===== src/rtl/clk_div_pkg.sv =====
// Shared constants, types and helpers for the programmable clock divider.
package clk_div_pkg;

   localparam int DIV_MIN       = 2;
   localparam int DIV_W_DEFAULT = 8;

   typedef logic [DIV_W_DEFAULT-1:0] div_t;

   function automatic int unsigned half(input int unsigned n);
      return n / 2;
   endfunction

endpackage


===== src/rtl/clk_div_prog_if.sv =====
// Control/status bundle of the programmable clock divider.
interface clk_div_prog_if #(parameter int DIV_W = 8);

   logic             en;
   logic [DIV_W-1:0] div_val;
   logic             div_load;
   logic             div_busy;
   logic             div_err;
   logic             po_clk;
   logic             po_pulse;
   logic [DIV_W-1:0] po_cnt;

   modport master (output en, div_val, div_load,
                   input  div_busy, div_err, po_clk, po_pulse, po_cnt);

   modport slave  (input  en, div_val, div_load,
                   output div_busy, div_err, po_clk, po_pulse, po_cnt);

endinterface


===== src/rtl/clk_div_duty_fix.sv =====
// Falling-edge extension of the divided clock so odd divisors get a 50% duty cycle.
module clk_div_duty_fix (
   input  logic clk,
   input  logic rst,
   input  logic rise,
   input  logic odd,
   output logic po_clk
);

   logic fall;

   always_ff @(negedge clk or negedge rst) begin
      if (!rst) fall <= 1'b0;
      else      fall <= rise;
   end

   assign po_clk = odd ? (rise | fall) : rise;

endmodule


===== src/rtl/clk_div_prog.sv =====
// Runtime-programmable integer clock divider; new divisors apply at period boundaries.
// Define CLK_DIV_ODD_DUTY50_EN to add the falling-edge stage for 50% duty on odd divisors.
module clk_div_prog
   import clk_div_pkg::*;
#(
   parameter int DIV_W       = DIV_W_DEFAULT,
   parameter int DIV_DEFAULT = 4
) (
   input  logic           clk,
   input  logic           rst,
   clk_div_prog_if.slave  bus
);

   logic [DIV_W-1:0] cnt, n_cur, pend_val;
   logic [DIV_W-1:0] cnt_next, n_next;
   logic             pend, err, clk_rise, pulse;
   logic             last, apply, load_ok, rise_next;

   always_comb begin
      last      = (cnt == n_cur - DIV_W'(1));
      apply     = bus.en && last && pend;
      load_ok   = bus.div_load && (bus.div_val >= DIV_W'(DIV_MIN));
      cnt_next  = last ? '0 : cnt + DIV_W'(1);
      n_next    = apply ? pend_val : n_cur;
      rise_next = (cnt_next < DIV_W'(half(32'(n_next))));
   end

   always_ff @(posedge clk or negedge rst) begin
      if (!rst) begin
         cnt      <= '0;
         n_cur    <= DIV_W'(DIV_DEFAULT);
         clk_rise <= 1'b0;
         pulse    <= 1'b0;
      end else if (bus.en) begin
         cnt      <= cnt_next;
         n_cur    <= n_next;
         clk_rise <= rise_next;
         pulse    <= (cnt_next == '0);
      end else begin
         pulse    <= 1'b0;
      end
   end

   // A load landing on a boundary edge survives the clear and waits for the next boundary.
   always_ff @(posedge clk or negedge rst) begin
      if (!rst) begin
         pend     <= 1'b0;
         pend_val <= '0;
         err      <= 1'b0;
      end else begin
         err <= bus.div_load && !load_ok;
         if (load_ok) begin
            pend     <= 1'b1;
            pend_val <= bus.div_val;
         end else if (apply) begin
            pend     <= 1'b0;
         end
      end
   end

   assign bus.div_busy = pend;
   assign bus.div_err  = err;
   assign bus.po_pulse = pulse;
   assign bus.po_cnt   = cnt;

`ifdef CLK_DIV_ODD_DUTY50_EN
   clk_div_duty_fix u_duty_fix (
      .clk    (clk),
      .rst    (rst),
      .rise   (clk_rise),
      .odd    (n_cur[0]),
      .po_clk (bus.po_clk)
   );
`else
   assign bus.po_clk = clk_rise;
`endif

endmodule


===== src/flat_wrapper.sv =====
// flat-port wrapper written by rule: the top's interface ports become plain ports
module clk_div_prog_flat import clk_div_pkg::*;
#(
   parameter int DIV_W       = DIV_W_DEFAULT,
   parameter int DIV_DEFAULT = 4
)
  (clk, rst, bus_en, bus_div_val, bus_div_load, bus_div_busy, bus_div_err, bus_po_clk, bus_po_pulse, bus_po_cnt);
  clk_div_prog_if #(.DIV_W(DIV_W)) bus_i ();
  input  logic clk;
  input  logic rst;
  input wire logic [$bits(bus_i.en)-1:0] bus_en;
  input wire logic [$bits(bus_i.div_val)-1:0] bus_div_val;
  input wire logic [$bits(bus_i.div_load)-1:0] bus_div_load;
  output wire logic [$bits(bus_i.div_busy)-1:0] bus_div_busy;
  output wire logic [$bits(bus_i.div_err)-1:0] bus_div_err;
  output wire logic [$bits(bus_i.po_clk)-1:0] bus_po_clk;
  output wire logic [$bits(bus_i.po_pulse)-1:0] bus_po_pulse;
  output wire logic [$bits(bus_i.po_cnt)-1:0] bus_po_cnt;
  assign bus_i.en = bus_en;
  assign bus_i.div_val = bus_div_val;
  assign bus_i.div_load = bus_div_load;
  assign bus_div_busy = bus_i.div_busy;
  assign bus_div_err = bus_i.div_err;
  assign bus_po_clk = bus_i.po_clk;
  assign bus_po_pulse = bus_i.po_pulse;
  assign bus_po_cnt = bus_i.po_cnt;
  clk_div_prog #(.DIV_W(DIV_W), .DIV_DEFAULT(DIV_DEFAULT)) u_core (.clk(clk), .rst(rst), .bus(bus_i));
endmodule

===== config.mk =====
export PLATFORM = ihp-sg13g2
export DESIGN_NAME = clk_div_prog_flat
export DESIGN_NICKNAME = d
export VERILOG_FILES = /design/src/rtl/clk_div_pkg.sv /design/src/rtl/clk_div_prog_if.sv /design/src/rtl/clk_div_duty_fix.sv /design/src/rtl/clk_div_prog.sv /design/src/flat_wrapper.sv
export SDC_FILE = /design/constraint.sdc
export NUM_CORES = 1
export LEC_CHECK = 0
export ABC_CLOCK_PERIOD_IN_PS = 1500
export CAP_MARGIN = 20
export CORE_MARGIN = 25
export CORE_UTILIZATION = 58
export CTS_BUF_LIST = sg13g2_buf_4
export DETAILED_ROUTE_END_ITERATION = 12
export DONT_BUFFER_PORTS = 1
export GPL_TIMING_DRIVEN = 1
export HOLD_SLACK_MARGIN = 0.12
export PLACE_DENSITY = 0.82
export SLEW_MARGIN = 20
export SYNTH_ARGS = -nofsm -noshare
export SYNTH_HDL_FRONTEND = slang
export SYNTH_HIERARCHICAL = 1
export SYNTH_SLANG_ARGS = --single-unit

===== constraint.sdc =====
create_clock -name clk -period 1.5 [get_ports clk]
set_input_delay 0.3 -clock clk [delete_from_list [all_inputs] [get_ports clk]]
set_output_delay 0.3 -clock clk [all_outputs]
set_load 0.03 [all_outputs]

==> impl_metrics.json, run 1 <==
{
  "vias_per_cell": 7.258,
  "ys_seq_elements": 28,
  "holdCritPathClass": "input pin to register",
  "grt_pass1_vias": 1636,
  "netlist_area_mm2": 0.003182,
  "cts_tree": "built",
  "tns_ns": -0.8620,
  "coreArea_mm2": 0.005274,
  "dpl.hpwl_um": 4987,
  "clockRootBuffer": "buf_4",
  "power.internal_w": 0.001925,
  "drt-wirelength-per-cell_um": 27.99,
  "p_comb_share_pct": 40.0,
  "clk_latency_ns": 0.20,
  "diodes": 0,
  "critPathCaptureType": "register",
  "grt_antenna_before_repair": 0,
  "setup_viol": 15,
  "grt_usage_pct": 5.977,
  "crit_start": "u_core/n_cur[2]",
  "drtAntennaViolNets": 0,
  "mappedNetlistNets": 211,
  "fin_crit_sh_pct": 112.3,
  "drive_gt1_share_pct": 18.03,
  "rows": 19,
  "layout_min_cycle_time_ns": 1.685,
  "wl_um": 6830,
  "place.gp.congestion": 0.4850,
  "rsz0062_at_grt": "yes",
  "tap_cells": 0,
  "drt-initial-drc-count": 169,
  "violations": "negative setup slack",
  "die_area_mm2": 0.01539,
  "cts_sinks": 28,
  "outcome": "finished, violations left",
  "grt_pass1_wl_um": 10690,
  "worstSetupStartpointType": "register",
  "worstMarginPinSlew_ns": 0.2671,
  "criticalPathCategory": "register to register",
  "maxCapViolCount": 0,
  "vias": 1771,
  "r2r_start": "u_core/n_cur[2]",
  "final_core_util_pct": 67.77,
  "synth-seq-area-share_pct": 43.10,
  "htree_levels": 2,
  "grt_max_degree": 29,
  "p_switching_w": 0.001030,
  "yosysUniqueCellTypes": 35,
  "max_freq_mhz": 593.5,
  "path_max_fanout": 4,
  "p_sw_share_pct": 34.85,
  "worstPathRequired_ns": 1.57,
  "drt_pass1_iterations": 4,
  "fin_skew_ns": 0.004353,
  "numCtsBuffers": 5,
  "area_growth_pct": 12.31,
  "seq_power_share_pct": 49.8,
  "die_x_um": 124.1,
  "syn_avg_cell_area_um2": 15.99,
  "ctsHoldBuffers": 0,
  "initial_core_util_pct": 60.34,
  "worst_slack_ns": -0.1848,
  "p_clk_share_pct": 10.2,
  "max-vdd-ir-drop_v": 0.007864,
  "p_per_area_mw_per_mm2": 826.8,
  "drv_fanout": 0,
  "hold_start": "bus_div_load",
  "route.detailed.drc": 0,
  "boundaryPins": 24,
  "cts.clk_slew.worst_paths_ns": 0.05,
  "crit_arrival_ns": 1.76,
  "leakage_nw": 124.0,
  "drv_slew": 0,
  "clockBufferDepth": 2,
  "numPortBuffers": 0,
  "grt.overflow.total": 0,
  "final_nets": 255,
  "hold_viol_final": 0,
  "ys_warn_count": 4,
  "slew-limit-headroom_pct": 89.35,
  "synth_cells": 199,
  "fp.dieH_um": 124.1,
  "ys.flop_type": "dfrbpq_1"
}
## cells by family (layout without fill, tap and decap cells)
| group | Yosys count | in the layout | synth area share, % |
|---|---|---|---|
| DFF | 28 | 28 | 43.10 |
| AOI/OAI and AO/OA | 46 | 46 | 14.02 |
| muxes | 15 | 15 | 9.008 |
| buffers and inverters | 20 | 65 | 6.101 |
| and+or+nand+nor | 84 | 84 | 25.03 |
| xor gates and xnor gates | 6 | 6 | 2.737 |
## Yosys cell counts, types with 2 or more instances
library cell   n  area share (%)
buf_1          2            0.46
dfrbpq_1      28              43
and3_1         4             1.6
a221oi_1       3             1.4
and4_1         2            0.91
nand2_1       18             4.1
nand2b_1       6             1.7
and2_1         4             1.1
a21oi_1       12             3.4
nand3_1        6             1.7
mux2_2         8             5.0
nand4_1        5             1.7
a21o_1         2            0.80
buf_2          2            0.57
xnor2_1        2            0.91
xor2_1         4             1.8
or4_1          3             1.4
buf_8          3             2.2
nor3_1         6             1.7
a22oi_1        3             1.0
inv_1         10             1.7
o21ai_1       26             7.4
buf_4          2            0.91
nor2b_1        3            0.86
nor4_1         6             2.1
nor2_1        14             3.2
mux2_1         7             4.0
## cell usage in the layout (no fill, tap or decap), types with 6 or more instances in the layout
master,count
o21ai_1,26
nand3_1,6
dfrbpq_1,20
buf_2,8
nand2_1,18
inv_1,13
a21oi_1,11
mux2_2,8
dfrbpq_2,8
nor2_1,13
buf_1,37
mux2_1,7
## sequential cells by signal, indices dropped and copies added (netlist names)
name / cells
u_core/bus.po_cnt: 8
u_core/bus.div_busy: 1
u_core/bus.po_pulse: 1
u_core/bus.po_clk: 1
u_core/pend_val: 8
u_core/n_cur: 8
u_core/bus.div_err: 1
## timing repair
action                     4_1_cts  5_1_grt
resized for setup                4       13
pin swaps                        6       12
setup buffers                    4        5
setup endpoints to repair       14       18
## power by group through the flow
stage | Combinational, W | Clock [W] | Sequential (W)
floorplan | 0.000727 | 0 | 0.00152
global placement | 0.00102 | 0 | 0.00147
detailed placement | 0.00108 | 0 | 0.00148
CTS | 0.00109 | 0.000308 | 0.00147
global route | 0.00130 | 0.000330 | 0.00150
finish | 0.00118 | 0.000301 | 0.00147
## metal layers
layer	vias to the layer above	share of wire, %	wire length (µm)	track usage, %
Metal1	823	-	-	-
Metal5	-	0.088	6	0
Metal2	827	53	3609	16.54
Metal4	4	9.5	648	0.5959
Metal3	117	38	2565	7.891
## final cells by class
| cell class | instances | area, µm² |
|---|---|---|
| Fill cell | 260 | 1700 |
| Multi-Input combinational cell | 151 | 1673 |
| Sequential cell | 28 | 1386 |
| Timing Repair Buffer | 46 | 364.7 |
| Clock buffer | 5 | 72.58 |
| Inverter | 11 | 61.69 |
| Clock inverter | 3 | 16.33 |
## through the flow
step,instance area [µm²],setup WS (ns),power [W],hold slack [ns],std cells
global placement,3358,0.008691,0.002489,0.3038,227
global route,3574,-0.2651,0.003126,0.1758,244
floorplan,3217,-0.04383,0.002252,0.2855,199
finish,3574,-0.1848,0.002955,0.1856,244
CTS,3487,-0.07858,0.002868,0.1794,239
detailed placement,3358,-0.1152,0.002558,0.3103,227
## final timing paths
path                            slack, ns                   end  cells after the start
min in group asynchronous            0.20       u_core/n_cur[5]                      0
max in group asynchronous            1.28  u_core/bus.po_cnt[1]                      0
worst max-delay path                -0.18     u_core/bus.po_clk                     10
worst max register to register      -0.18     u_core/bus.po_clk                     10
worst min register to register       0.32    u_core/pend_val[2]                      2
worst min-delay path                 0.19    u_core/bus.div_err                      1
## worst max-delay path: stages (launching register included)
cell and delay (ns):
dfrbpq_2 0.21, nor2b_2 0.15, and3_1 0.14, a22oi_1 0.09, a221oi_1 0.24, buf_1 0.14, and2_2 0.13, buf_1 0.09
mux2_1 0.17, nor4_2 0.11, a221oi_1 0.10
No activity file was read; power rests on OpenSTA's default activity.
==> run 2, diff against run 1 <==
--- a/config.mk
+++ b/config.mk
@@ -5,16 +5,16 @@
 export SDC_FILE = /design/constraint.sdc
 export NUM_CORES = 1
 export LEC_CHECK = 0
-export ABC_CLOCK_PERIOD_IN_PS = 1500
+export ABC_CLOCK_PERIOD_IN_PS = 1600
 export CAP_MARGIN = 20
 export CORE_MARGIN = 25
-export CORE_UTILIZATION = 58
+export CORE_UTILIZATION = 60
 export CTS_BUF_LIST = sg13g2_buf_4
 export DETAILED_ROUTE_END_ITERATION = 12
 export DONT_BUFFER_PORTS = 1
 export GPL_TIMING_DRIVEN = 1
 export HOLD_SLACK_MARGIN = 0.12
-export PLACE_DENSITY = 0.82
+export PLACE_DENSITY = 0.77
 export SLEW_MARGIN = 20
 export SYNTH_ARGS = -nofsm -noshare
 export SYNTH_HDL_FRONTEND = slang
==> constraint.sdc (replaced) <==
create_clock -name clk -period 1.6 [get_ports clk]
set_input_delay 0.32 -clock clk [delete_from_list [all_inputs] [get_ports clk]]
set_output_delay 0.32 -clock clk [all_outputs]
set_load 0.03 [all_outputs]
==> run 2 against run 1 <==
Effect of this change: the flow still finishes with violations (negative setup slack); worst setup slack improved by 0.13 ns; non-clock buffer count is 2 lower; total power decreased by 6.1%; utilization rose by 4.8 points; routed wire length fell by 7.1%; sequential share of layout area increased by 0.25 points; highest routed layer is now Metal4.
==> impl_metrics.json, run 2 (synthesis results as in run 1) <==
{
  "slowest_stage": "a221oi_1",
  "p_sw_share_pct": 34.23,
  "power_w": 0.002774,
  "area_growth_pct": 11.74,
  "setup_viol": 6,
  "grt.overflow.total": 0,
  "drive_gt1_share_pct": 18.18,
  "leakage_nw": 101.5,
  "wl_um": 6348,
  "clockRootBuffer": "buf_4",
  "diodes": 0,
  "layout_commonest_cell": "buf_1",
  "initial_core_util_pct": 64.96,
  "worstPathRequired_ns": 1.67,
  "htree_levels": 2,
  "grt_usage_pct": 5.682,
  "numCtsBuffers": 5,
  "worstSetupStartpointType": "register",
  "drt_pass1_iterations": 4,
  "mostFrequentLayoutCells": "34 x buf_1, 26 x o21ai_1, 19 x dfrbpq_1",
  "r2r_start": "u_core/n_cur[1]",
  "drt-wirelength-per-cell_um": 26.23,
  "final_nets": 253,
  "vias": 1645,
  "outcome": "finished, violations left",
  "dpl.hpwl_um": 4706,
  "cp_cell_sequence": "buf_1 -> xor2_1 -> nor3_2 -> o21ai_1 -> a221oi_1 -> buf_1 -> and2_2 -> mux2_1 -> nor4_2 -> a221oi_1",
  "cts.clk_slew.worst_paths_ns": 0.05,
  "dpl_worst_slack_ns": -0.1301,
  "grt_antenna_before_repair": 0,
  "p_clk_share_pct": 10.0,
  "fin_skew_ns": 0.004009,
  "place.gp.congestion": 0.4750,
  "p_switching_w": 0.0009496,
  "worst_slack_ns": -0.05357,
  "crit_start": "u_core/n_cur[1]",
  "boundaryPins": 24,
  "rsz0062_at_grt": "yes",
  "rows": 18,
  "slew-limit-headroom_pct": 89.10,
  "violations": "negative setup slack",
  "grt_pass1_wl_um": 10030,
  "tap_cells": 0,
  "vias_per_cell": 6.798,
  "p_comb_share_pct": 40.0,
  "fin_crit_sh_pct": 103.3,
  "holdCritPathClass": "input pin to register",
  "multi_input_area_mm2": 0.001655,
  "max_freq_mhz": 604.8,
  "layout_min_cycle_time_ns": 1.654,
  "criticalPathCategory": "register to register",
  "drt-initial-drc-count": 248,
  "maxCapViolCount": 0,
  "drv_fanout": 0,
  "clk_latency_ns": 0.20,
  "coreArea_mm2": 0.004899,
  "hold_start": "bus_div_load",
  "placed_cell_area_mm2": 0.003260,
  "hold_viol_final": 0,
  "p_per_area_mw_per_mm2": 780.1,
  "seq_power_share_pct": 50.0,
  "crit_arrival_ns": 1.73,
  "grt_pass1_vias": 1543,
  "cp_slowest_stage_delay_ns": 0.24,
  "grt_max_degree": 29,
  "clockBufferDepth": 2,
  "numPortBuffers": 0,
  "die_x_um": 122.8,
  "register_area_mm2": 0.001388,
  "max-vdd-ir-drop_v": 0.005753,
  "fp.dieH_um": 122.8,
  "final_core_util_pct": 72.59,
  "power.internal_w": 0.001825,
  "path_max_fanout": 7,
  "route.detailed.drc": 0,
  "die_area_mm2": 0.01509,
  "critPathCaptureType": "register",
  "cpLargestDelayFamily": "compound AO/OA/AOI/OAI gates",
  "cts_tree": "built",
  "drtAntennaViolNets": 0,
  "cp.buffers_inverters": 2,
  "fillCellCount": 241,
  "fin_area_mm2": 0.003556,
  "worstMarginPinSlew_ns": 0.2732,
  "drv_slew": 0,
  "cts_sinks": 28
}
## run 2: final cells by class
cell class / instances / area share [%]
Clock buffer: 5 / 2.041
Sequential cell: 28 / 39.03
Clock inverter: 3 / 0.4592
Inverter: 11 / 1.735
Timing Repair Buffer: 44 / 10.20
Multi-Input combinational cell: 151 / 46.53
## run 2: metal layers
metal | track usage [%] | wire, µm
Metal3 | 7.944 | 2537
Metal5 | 0 | 0
Metal2 | 15.69 | 3308
Metal4 | 0 | 502
## run 2: worst reg2reg max path, stage by stage (launching register included)
cell and delay, ns:
dfrbpq_2 0.22, buf_1 0.08, xor2_1 0.10, nor3_2 0.08, o21ai_1 0.09, a221oi_1 0.24, buf_1 0.13, and2_2 0.14
mux2_1 0.18, nor4_2 0.16, a221oi_1 0.11
## run 2: repair_timing
item,4_1_cts,5_1_grt
hold buffers,0,0
resized for setup,4,16
setup endpoints to repair,14,14
pin swaps,6,13
setup buffers,7,9
## run 2: per-stage QoR
step,hold WS (ns),std cells,TNS [ns]
4_1_cts,0.2010,233,0
3_3_place_gp,0.3038,218,-0.1693
5_1_grt,0.1926,242,-0.7883
6_report,0.2067,242,-0.07458
2_1_floorplan,0.2855,199,0
3_5_place_dp,0.3140,218,-0.7702
## run 2: worst paths after layout
kind	slack, ns	cells past startpoint	end
setup / recovery	-0.05	10	u_core/bus.po_clk
hold reg to reg	0.33	1	u_core/pend_val[0]
hold / removal	0.21	1	u_core/bus.div_err
max in group asynchronous	1.36	0	u_core/bus.div_err
min in group asynchronous	0.22	0	u_core/n_cur[6]
setup reg to reg	-0.05	10	u_core/bus.po_clk
## run 2: power groups by stage
stage | Combinational [W] | Clock (W) | Sequential [W]
6_report | 0.00111 | 0.000277 | 0.00139
5_1_grt | 0.00122 | 0.000310 | 0.00141
4_1_cts | 0.00100 | 0.000285 | 0.00139
3_5_place_dp | 0.000943 | 0 | 0.00140
3_3_place_gp | 0.000895 | 0 | 0.00139
2_1_floorplan | 0.000662 | 0 | 0.00143
